<file path="config.mk">
export PLATFORM = asap7
export DESIGN_NAME = noc_leaf_packetizer
export DESIGN_NICKNAME = d
export VERILOG_FILES = /design/src/rtl/noc_pkg.sv /design/src/rtl/noc_flit_fifo.sv /design/src/rtl/noc_leaf_packetizer.sv
export SDC_FILE = /design/constraint.sdc
export NUM_CORES = 1
export LEC_CHECK = 0
export ABC_AREA = 1
export BUFFER_PORTS_ARGS = -buffer_cell BUFx2_ASAP7_75t_R
export CORE_AREA = 2 2 12.2 12.4
export CORNER = BC
export CTS_BUF_LIST = BUFx16f_ASAP7_75t_R
export CTS_CLUSTER_DIAMETER = 50
export DETAILED_ROUTE_END_ITERATION = 7
export DIE_AREA = 0 0 14.2 14.4
export PLACE_DENSITY = 0.81
export SYNTH_ARGS = -nofsm -noshare
export SYNTH_HDL_FRONTEND = slang
export SYNTH_SLANG_ARGS = --single-unit
</file>
<file path="constraint.sdc">
# times in ps, capacitances in fF
create_clock -name CLK -period 390 [get_ports CLK]
set_input_delay 0 -clock CLK [delete_from_list [all_inputs] [get_ports CLK]]
set_output_delay 0 -clock CLK [all_outputs]
set_load 1 [all_outputs]
</file>
<file path="src/rtl/noc_pkg.sv">
// Purpose: shared flit format and packetizer state encoding for the leaf network interface.
// Latency: none (type and constant definitions only).
// Backpressure: n/a.
package noc_pkg;

    localparam int FLIT_W   = 9;
    localparam int TAIL_BIT = 8;

    // Bit 8 marks the last flit of a packet; bits 7:0 are header address or payload.
    typedef struct packed {
        logic       tail;
        logic [7:0] data;
    } flit_t;

    typedef enum logic {
        IDLE = 1'b0,
        BODY = 1'b1
    } pkt_state_e;

    function automatic flit_t make_flit(input logic tail, input logic [7:0] data);
        flit_t f;
        f.tail = tail;
        f.data = data;
        return f;
    endfunction

endpackage

</file>
<file path="src/rtl/noc_flit_fifo.sv">
// Purpose: synchronous flit FIFO with wrap-bit pointers; shared by packetizer and depacketizer.
// Latency: a flit written on edge N is visible on rd_data after that edge (no fall-through bypass).
// Backpressure: writes are dropped while full, reads ignored while empty; full/empty come from registered pointers.
// Ports: CLK/RESET (async, active-high); wr_en/wr_data/full on the write side;
//        rd_en/rd_data/empty on the read side, rd_data showing the current head.
module noc_flit_fifo
    import noc_pkg::*;
#(
    parameter int DEPTH = 4
) (
    input  logic  CLK,
    input  logic  RESET,
    input  logic  wr_en,
    input  flit_t wr_data,
    output logic  full,
    input  logic  rd_en,
    output flit_t rd_data,
    output logic  empty
);

    localparam int AW = $clog2(DEPTH);

    // Pointers carry one extra wrap bit so full and empty are distinguishable.
    logic [AW:0] r_wr_ptr;
    logic [AW:0] r_rd_ptr;
    flit_t       r_mem [DEPTH];

    logic w_wr_fire;
    logic w_rd_fire;

    assign full  = (r_wr_ptr[AW] != r_rd_ptr[AW]) &&
                   (r_wr_ptr[AW-1:0] == r_rd_ptr[AW-1:0]);
    assign empty = (r_wr_ptr == r_rd_ptr);

    assign w_wr_fire = wr_en && !full;
    assign w_rd_fire = rd_en && !empty;

    always_ff @(posedge CLK or posedge RESET) begin
        if (RESET) begin
            r_wr_ptr <= '0;
            r_rd_ptr <= '0;
        end else begin
            if (w_wr_fire) r_wr_ptr <= r_wr_ptr + 1'b1;
            if (w_rd_fire) r_rd_ptr <= r_rd_ptr + 1'b1;
        end
    end

    // Storage needs no reset: an entry is only observable after it has been written.
    always_ff @(posedge CLK) begin
        if (w_wr_fire) r_mem[r_wr_ptr[AW-1:0]] <= wr_data;
    end

    assign rd_data = r_mem[r_rd_ptr[AW-1:0]];

endmodule

</file>
<file path="src/rtl/noc_leaf_packetizer.sv">
// Purpose: turns core packet requests plus payload bytes into a header/payload/tail flit stream for a leaf router.
// Latency: a flit written in cycle N is offered on flit_data in cycle N+1 at the earliest; one flit per cycle sustained.
// Backpressure: req_ready/pay_ready follow only the registered FIFO-full flag, never flit_ready directly.
// Ports: CLK/RESET (async, active-high); req_valid/req_ready/req_dest/req_len request channel;
//        pay_valid/pay_ready/pay_data payload channel; flit_valid/flit_ready/flit_data output stream;
//        busy (packet in progress or flits queued); pkt_count (tails delivered, wraps at 16 bits).
module noc_leaf_packetizer
    import noc_pkg::*;
#(
    parameter int FIFO_DEPTH = 4,
    parameter int LEN_W      = 4,
    parameter int ADDR_W     = 8   // at most 8; zero-extended into the header byte
) (
    input  logic              CLK,
    input  logic              RESET,
    input  logic              req_valid,
    output logic              req_ready,
    input  logic [ADDR_W-1:0] req_dest,
    input  logic [LEN_W-1:0]  req_len,
    input  logic              pay_valid,
    output logic              pay_ready,
    input  logic [7:0]        pay_data,
    output logic              flit_valid,
    input  logic              flit_ready,
    output logic [FLIT_W-1:0] flit_data,
    output logic              busy,
    output logic [15:0]       pkt_count
);

    pkt_state_e       r_state;
    pkt_state_e       w_next_state;
    logic [LEN_W-1:0] r_remaining;
    logic [15:0]      r_pkt_count;

    logic       w_req_rdy;
    logic       w_pay_rdy;
    logic       w_req_fire;
    logic       w_pay_fire;
    logic       w_wr_en;
    flit_t      w_wr_flit;
    logic       w_fifo_full;
    logic       w_fifo_empty;
    logic       w_rd_en;
    flit_t      w_rd_flit;
    logic       w_flit_vld;
    logic [7:0] w_dest_ext;

    assign w_dest_ext = 8'(req_dest);
    assign w_req_fire = req_valid && w_req_rdy;
    assign w_pay_fire = pay_valid && w_pay_rdy;

    // State register
    always_ff @(posedge CLK or posedge RESET) begin
        if (RESET) r_state <= IDLE;
        else       r_state <= w_next_state;
    end

    // Next-state logic: a zero-length request is a complete packet and never leaves IDLE.
    always_comb begin
        w_next_state = r_state;
        case (r_state)
            IDLE: if (w_req_fire && (req_len != '0)) w_next_state = BODY;
            BODY: if (w_pay_fire && (r_remaining == LEN_W'(1))) w_next_state = IDLE;
            default: w_next_state = IDLE;
        endcase
    end

    // Output logic: handshakes and the flit written into the FIFO this cycle.
    always_comb begin
        w_req_rdy = 1'b0;
        w_pay_rdy = 1'b0;
        w_wr_en   = 1'b0;
        w_wr_flit = '0;
        case (r_state)
            IDLE: begin
                w_req_rdy = !w_fifo_full;
                if (req_valid && !w_fifo_full) begin
                    w_wr_en   = 1'b1;
                    w_wr_flit = make_flit(req_len == '0, w_dest_ext);
                end
            end
            BODY: begin
                w_pay_rdy = !w_fifo_full;
                if (pay_valid && !w_fifo_full) begin
                    w_wr_en   = 1'b1;
                    w_wr_flit = make_flit(r_remaining == LEN_W'(1), pay_data);
                end
            end
            default: ;
        endcase
    end

    always_ff @(posedge CLK or posedge RESET) begin
        if (RESET) begin
            r_remaining <= '0;
        end else if (w_req_fire) begin
            r_remaining <= req_len;
        end else if (w_pay_fire) begin
            r_remaining <= r_remaining - LEN_W'(1);
        end
    end

    noc_flit_fifo #(
        .DEPTH (FIFO_DEPTH)
    ) u_fifo (
        .CLK     (CLK),
        .RESET   (RESET),
        .wr_en   (w_wr_en),
        .wr_data (w_wr_flit),
        .full    (w_fifo_full),
        .rd_en   (w_rd_en),
        .rd_data (w_rd_flit),
        .empty   (w_fifo_empty)
    );

    assign w_flit_vld = !RESET && !w_fifo_empty;
    assign w_rd_en    = w_flit_vld && flit_ready;

    // A packet is counted when its tail actually leaves toward the router.
    always_ff @(posedge CLK or posedge RESET) begin
        if (RESET) begin
            r_pkt_count <= '0;
        end else if (w_rd_en && w_rd_flit.tail) begin
            r_pkt_count <= r_pkt_count + 16'd1;
        end
    end

    // Outputs are forced low while RESET is held; flit_data is also zero when nothing is queued.
    assign req_ready  = !RESET && w_req_rdy;
    assign pay_ready  = !RESET && w_pay_rdy;
    assign flit_valid = w_flit_vld;
    assign flit_data  = w_flit_vld ? w_rd_flit : '0;
    assign busy       = !RESET && ((r_state != IDLE) || !w_fifo_empty);
    assign pkt_count  = r_pkt_count;

endmodule

</file>
==> results of run 1 <==
==> cells in the mapped netlist (2+ instances only) <==
library cell  number
DFFASRHQNx1       27
INVx2              3
AO21x1             2
AND2x2             6
OAI21x1           88
NOR3x1             2
BUFx3              9
OA21x2            41
INVx1             82
DFFHQNx1          36
XOR2x1             2
AOI21x1           24
NAND2x2            5
NAND2x1           27
XNOR2x2            5
BUFx6f             2
XOR2x2            12
BUFx2              4
NOR2x1            44
AND3x1             3
==> worst min-delay path by stage <==
stage,startpoint,to,slack (ps),cells after the start
2_1_floorplan,req_len[2],r_remaining[2],3,2
3_3_place_gp,req_len[2],r_remaining[2],17,3
3_5_place_dp,req_len[2],r_remaining[2],18,3
4_1_cts,req_len[1],r_remaining[1],0.4,6
5_1_grt,req_dest[1],u_fifo.r_mem[1][1],4,4
6_report,req_len[1],r_remaining[1],2,6
==> per-layer routing <==
metal | vias to the layer above | global-route usage (%) | wire, um
M7 | - | 0 | 0
M6 | 0 | 0 | 0
M5 | 0 | 2.53 | 38
M4 | 38 | 1.96 | 106
M3 | 204 | 13.6 | 535
M2 | 2096 | 14.6 | 392
M1 | 1560 | - | -
==> metrics by stage <==
| step | util, % | setup slack (ps) | instance area, um2 | std cells |
|---|---|---|---|---|
| 3_3_place_gp | 61.4 | 118 | 62.0 | 575 |
| 6_report | 67.7 | 101 | 68.3 | 623 |
| 5_1_grt | 67.7 | 100 | 68.3 | 623 |
| 3_5_place_dp | 61.4 | 116 | 62.0 | 575 |
| 4_1_cts | 67.7 | 113 | 68.3 | 623 |
| 2_1_floorplan | - | 184 | 57.2 | 461 |
==> logic make-up (layout without fill, tap and decap cells) <==
family | after synthesis | count (layout) | share of synthesized area [%]
and+or+nand+nor | 94 | 94 | 16.6
other | 1 | 27 | 0.0780
buffers and inverters | 102 | 190 | 9.52
AOI/OAI and AO/OA | 156 | 156 | 31.3
DFF | 63 | 63 | 37.0
xor gates and xnor gates | 19 | 19 | 5.49
==> sequential cells by signal, summed over array words and instances (netlist names) <==
register         cells
r_remaining          4
r_state              1
u_fifo.r_wr_ptr      3
u_fifo.r_rd_ptr      3
pkt_count           16
u_fifo.r_mem        36
==> report_power, final <==
group | leakage, nW | internal (mW) | switching (mW) | total [mW]
registers | 8.89 | 0.400 | 0.0778 | 0.477
logic | 26.3 | 0.361 | 0.512 | 0.873
clock network | 3.90 | 0.262 | 0.126 | 0.388
==> cell type report <==
| class | count | area (um2) |
|---|---|---|
| fillers | 483 | 32.6 |
| multi-input cells | 269 | 29.9 |
| flip-flops and latches | 63 | 20.7 |
| repair buffers | 88 | 6.46 |
| inverters | 86 | 3.85 |
| clock buffers | 11 | 3.53 |
| well taps | 74 | 2.16 |
| tie cells | 27 | 1.18 |
| clock inverters | 5 | 0.423 |
==> worst reg2reg max path, stage by stage, from the launching register on <==
cell and delay, ps:
DFFASRHQNx1 81, XOR2x1 38, NOR2x2 16, AOI21x1 15
AOI21x1 26, BUFx3 50, OAI21x1 40, OAI21x1 9
==> timing repair <==
action,4_1_cts,5_1_grt
hold buffers,32,0
endpoints found under the hold margin,64,0
setup endpoints to repair,0,0
==> qor.csv, run 1 <==
metric,value,unit
worstPathArrival,312,ps
n_antenna_cell,0,
rsz0062_at_grt,false,
cts_buffers,9,
critical_path_buf_inv_count,1,
synth-seq-cells,63,
synth_top_area_share,18.7,%
min-delay-path-class,input pin to flip-flop,
area_growth_syn_to_layout,21.8,%
critical-path-top-delay-family,flip-flops,
leakage,39.1,nW
crit_slowest_cell,DFFASRHQNx1,
slowest_delay,81,ps
final_antenna_net_count,0,
ir_worst_vdd,7.07,mV
die_x,14.2,um
synthArstFlopShare,42.9,%
rr_worst_depth,7,
grt_pass1_vias,3792,
ff2ff_setup_slack,101,ps
cts_setup_buffers,0,
initial_core_util,55.6,%
pin_count,54,
port_buffers,53,
cp-endpoint,u_fifo.r_mem[0][0],
path_class,flip-flop to flip-flop,
final_cell_mix,"88 x OAI21x1, 85 x BUFx2, 82 x INVx1",
die_h,14.4,um
viasPerCell,6.26,
place.gp.congestion,0.572,
drcViolationCount,0,
skew,3.95,ps
netlist_area,56.0,um2
synthCells,435,
final.setup.tns,0,ps
max_freq,3.47,GHz
overflow,0,
grt_max_degree,38,
drive_gt1_share,33.0,%
crit_cells,7,
drt-pass1-iter-count,4,
syn_area_per_cell,0.129,um2
r2r_end,u_fifo.r_mem[0][0],
cts_resized,0,
yosys_warnings,1,
finalCriticalPeriod,289,ps
p_per_area,25500,nW/um2
finalPower,1.74,mW
cts_sinks,63,
nets,569,
rows,37,
tightest_slew,124,ps
hold_viol,0,
yosys-top-cells-area,"DFFHQNx1 19%, OAI21x1 18%, DFFASRHQNx1 18%",
clk_latency,38,ps
crit_path_end_kind,flip-flop,
clock_path_buffers,2,
dp_hpwl,803,um
finalCritPeriodShare,74.0,%
setup_viol,0,
crit_required,414,ps
max_slew_margin,61.2,%
yosysSeqAreaShare,37.0,%
grt_pass1_wl,1.80,mm
status,finished clean,
synth_cell_types,31,
track_usage,6.72,%
cts.clk_slew.worst_paths,9,ps
yosysTopAreaCell,DFFHQNx1,
timing.rr.start,u_fifo.r_rd_ptr[1],
whs,1.55,ps
wl_per_cell,1.72,um
cp_max_fo,37,
crit_chain,XOR2x1 > NOR2x2 > AOI21x1 > AOI21x1 > BUFx3 > OAI21x1 > OAI21x1,
dieArea,204,um2
cp-start-kind,flip-flop,
max_cap_viol_count,0,
crit_start,u_fifo.r_rd_ptr[1],
cts_max_level,3,
final_common_cell,OAI21x1,
core,101,um2
cts_tree,built,
drt_iter0_drc,97,
drv_slew,0,
cts-root-buf,BUFx16f,
wl,1.07,mm
vias,3898,
ys.flop_type,DFFHQNx1,
No activity file was read; power rests on OpenSTA's default activity.
==> inputs of run 2 (changes only) <==
--- a/config.mk
+++ b/config.mk
@@ -5,15 +5,15 @@
 export SDC_FILE = /design/constraint.sdc
 export NUM_CORES = 1
 export LEC_CHECK = 0
-export ABC_AREA = 1
+export ABC_AREA = 0
 export BUFFER_PORTS_ARGS = -buffer_cell BUFx2_ASAP7_75t_R
-export CORE_AREA = 2 2 12.2 12.4
+export CORE_AREA = 2 2 11.5 11.7
 export CORNER = BC
 export CTS_BUF_LIST = BUFx16f_ASAP7_75t_R
 export CTS_CLUSTER_DIAMETER = 50
 export DETAILED_ROUTE_END_ITERATION = 7
-export DIE_AREA = 0 0 14.2 14.4
-export PLACE_DENSITY = 0.81
+export DIE_AREA = 0 0 13.5 13.7
+export PLACE_DENSITY = 0.82
 export SYNTH_ARGS = -nofsm -noshare
 export SYNTH_HDL_FRONTEND = slang
 export SYNTH_SLANG_ARGS = --single-unit
==> constraint.sdc (replaced) <==
# times in ps, capacitances in fF
create_clock -name CLK -period 280 [get_ports CLK]
set_input_delay 0 -clock CLK [delete_from_list [all_inputs] [get_ports CLK]]
set_output_delay 0 -clock CLK [all_outputs]
set_load 1 [all_outputs]
==> run 2 against run 1 <==
Against the previous run: design area fell by 14%; non-clock buffer count shrank 23; first-iteration DRC count increased by 25%; critical path type unchanged; critical endpoint is now pkt_count[10]; largest cell class unchanged.
==> qor.csv, run 2 <==
metric,value,unit,change
finalCritPeriodShare,86.6,%,+13 points
ys.flop_type,DFFHQNx1,,
yosysTopAreaCell,DFFHQNx1,,
finalCriticalPeriod,243,ps,-46.0 ps
comb_power_share,45.4,%,-4.8 points
cts_max_level,3,,unchanged
final_design_area_no_fill,58.6,um2,-14%
final_antenna_net_count,0,,unchanged
cts.clk_slew.worst_paths,8,ps,about the same
hold_viol,0,,unchanged
nFillCells,433,,-10%
viasPerCell,6.79,,+8.5%
crit_path_end_kind,flip-flop,,
yosysSeqAreaShare,42.7,%,+5.7 points
nets,468,,-18%
initial_core_util,54.7,%,-0.86 points
status,finished clean,,
synthArstFlopShare,42.9,%,unchanged
netlist_area,48.6,um2,-13%
ff2ff_setup_slack,37,ps,-64 ps
multi_input_area,24.2,um2,-19%
rsz0062_at_grt,false,,
clock_path_buffers,2,,unchanged
final_util,66.0,%,-1.6 points
whs,2.84,ps,+1.29 ps
path_class,flip-flop to flip-flop,,
yosys_warnings,1,,unchanged
min_from,req_len[3],,
clk_latency,36,ps,-2 ps
synth_top_area_share,21.6,%,+2.9 points
worstPathArrival,264,ps,-48 ps
dieArea,185,um2,-9.6%
pin_count,54,,unchanged
grt_pass1_vias,3212,,-15%
max_slew_margin,75.0,%,+14 points
ir_worst_vdd,10.1,mV,+43%
finalPower,2.16,mW,+24%
die_h,13.7,um,-4.9%
min_path_cells,4,,-2
rows,35,,-5.4%
r2r_end,pkt_count[10],,
grt_pass1_wl,1.56,mm,-14%
drt_iter0_drc,121,,+25%
core,88.8,um2,-12%
yosysMostFrequentCell,INVx1,,
p_switching,755,uW,+5.5%
fin_cells,518,,-17%
crit_required,302,ps,-112 ps
drive_gt1_share,40.8,%,+7.9 points
slowest_delay,44,ps,-37 ps
syn_area_per_cell,0.135,um2,+4.4%
cts-root-buf,BUFx16f,,
dp.cells,497,,-14%
yosys-top-cells-area,"DFFHQNx1 22%, DFFASRHQNx1 21%, NAND2x1 7.4%",,
p_int,1.40,mW,+37%
wl,953,um,-11%
cts_setup_buffers,0,,unchanged
max_freq,4.12,GHz,+19%
place_worst_setup_slack,42.6,ps,-72.9 ps
place.gp.congestion,0.567,,-0.93%
die_x,13.5,um,-4.9%
rr_worst_depth,6,,-1
wl_per_cell,1.84,um,+6.8%
vias,3517,,-9.8%
drv_slew,0,,unchanged
min_to,r_remaining[3],,
cp_max_fo,38,,+2.7%
track_usage,6.36,%,-0.36 points
grt_max_degree,39,,+2.6%
seq_area,20.7,um2,unchanged
dp_hpwl,693,um,-14%
skew,2.47,ps,-1.48 ps
ys_top_cells_by_count,"46 x INVx1, 41 x NAND2x1, 36 x DFFHQNx1",,
critical_path_buf_inv_count,1,,unchanged
final_common_cell,BUFx2,,
cts_tree,built,,
cp-start-kind,flip-flop,,
p_per_area,36800,nW/um2,+45%
area_growth_syn_to_layout,20.7,%,
worst_slack,37.4,ps,-64.0 ps
max_cap_viol_count,0,,unchanged
swShare,35.0,%,-6.2 points
largest_reg_flops,36,,unchanged
placed_area,54.7,um2,-12%
final.setup.tns,0,ps,unchanged
cts_buffers,9,,unchanged
drcViolationCount,0,,unchanged
min-delay-path-class,input pin to flip-flop,,
overflow,0,,unchanged
port_buffers,53,,unchanged
final_cell_mix,"58 x BUFx2, 46 x INVx1, 41 x NAND2x1",,
synth-seq-cells,63,,unchanged
crit_chain,BUFx3 > NAND2x1 > OA21x2 > AOI22x1 > OR3x4 > XNOR2x2,,
synthCells,361,,-17%
crit_slowest_cell,OR3x4,,
tightest_slew,79.9,ps,-44.1 ps
drt-pass1-iter-count,3,,-1
p_seq_share,31.5,%,+4.0 points
timing.rr.start,u_fifo.r_rd_ptr[1],,
critical-path-top-delay-family,simple AND/OR/NAND/NOR gates,,
n_antenna_cell,0,,unchanged
cts_sinks,63,,unchanged
setup_viol,0,,unchanged
leakage,34.8,nW,-11%
synth_cell_types,32,,+3.2%
clkPwrFrac,23.1,%,+0.8 points
run 2: cell count changes after synthesis, moves of 16 or more:
cell,previous run,this run
AND2x2,6,27
NOR2x1,44,9
OA211x2,0,16
AOI21x1,24,4
OAI21x1,88,2
AO21x1,2,24
INVx1,82,46
run 2: worst max path at each step:
stage | from | end | slack [ps] | cells past startpoint
5_1_grt | u_fifo.r_rd_ptr[1] | pkt_count[10] | 30 | 6
2_1_floorplan | pkt_count[0] | pkt_count[15] | 66 | 5
6_report | u_fifo.r_rd_ptr[1] | pkt_count[10] | 37 | 6
3_5_place_dp | u_fifo.r_rd_ptr[1] | pkt_count[10] | 43 | 6
4_1_cts | u_fifo.r_rd_ptr[1] | pkt_count[10] | 39 | 6
3_3_place_gp | u_fifo.r_rd_ptr[1] | pkt_count[10] | 45 | 6
run 2: power groups by stage:
stage	registers (mW)	clock network [mW]	logic (mW)
after floorplan	0.677	0	0.862
after global placement	0.684	0	0.960
after detailed placement	0.686	0	0.974
after CTS	0.682	0.500	0.981
after global routing	0.690	0.512	1.03
final	0.681	0.498	0.980
run 2: cells by family after synthesis:
logic type	share of synthesized area, %
flops	42.7
xor+xnor	8.02
buf+inv	7.48
compound gates	19.8
other cells	0.0901
simple gates	21.9
run 2: layer usage:
metal  GRT usage [%]  vias to the layer above  wire (um)
M1                 -                     1348          -
M2              14.7                     1921        388
M6                 0                        0          0
M5              2.25                        2         28
M7                 0                        -          0
M4              2.56                       32        102
M3              11.7                      214        433
run 2: what timing repair did:
item / in CTS / in global routing
hold buffers: 5 / 0
gates resized for setup: 0 / 0
endpoints found under the hold margin: 31 / 0
run 2: worst register-to-register path: stages (launching register included):
cell and delay, ps:
DFFASRHQNx1 43, BUFx3 42, NAND2x1 25, OA21x2 20, AOI22x1 30, OR3x4 47, XNOR2x2 21
run 2: area by class of cell:
type	instances	area share [%]
multi-input combinational	230	41.2
inverter	47	3.53
tap	70	3.48
tie	27	2.01
sequential	63	35.4
timing repair buffer	65	8.25
clock buffer	10	5.47
clock inverter	6	0.696
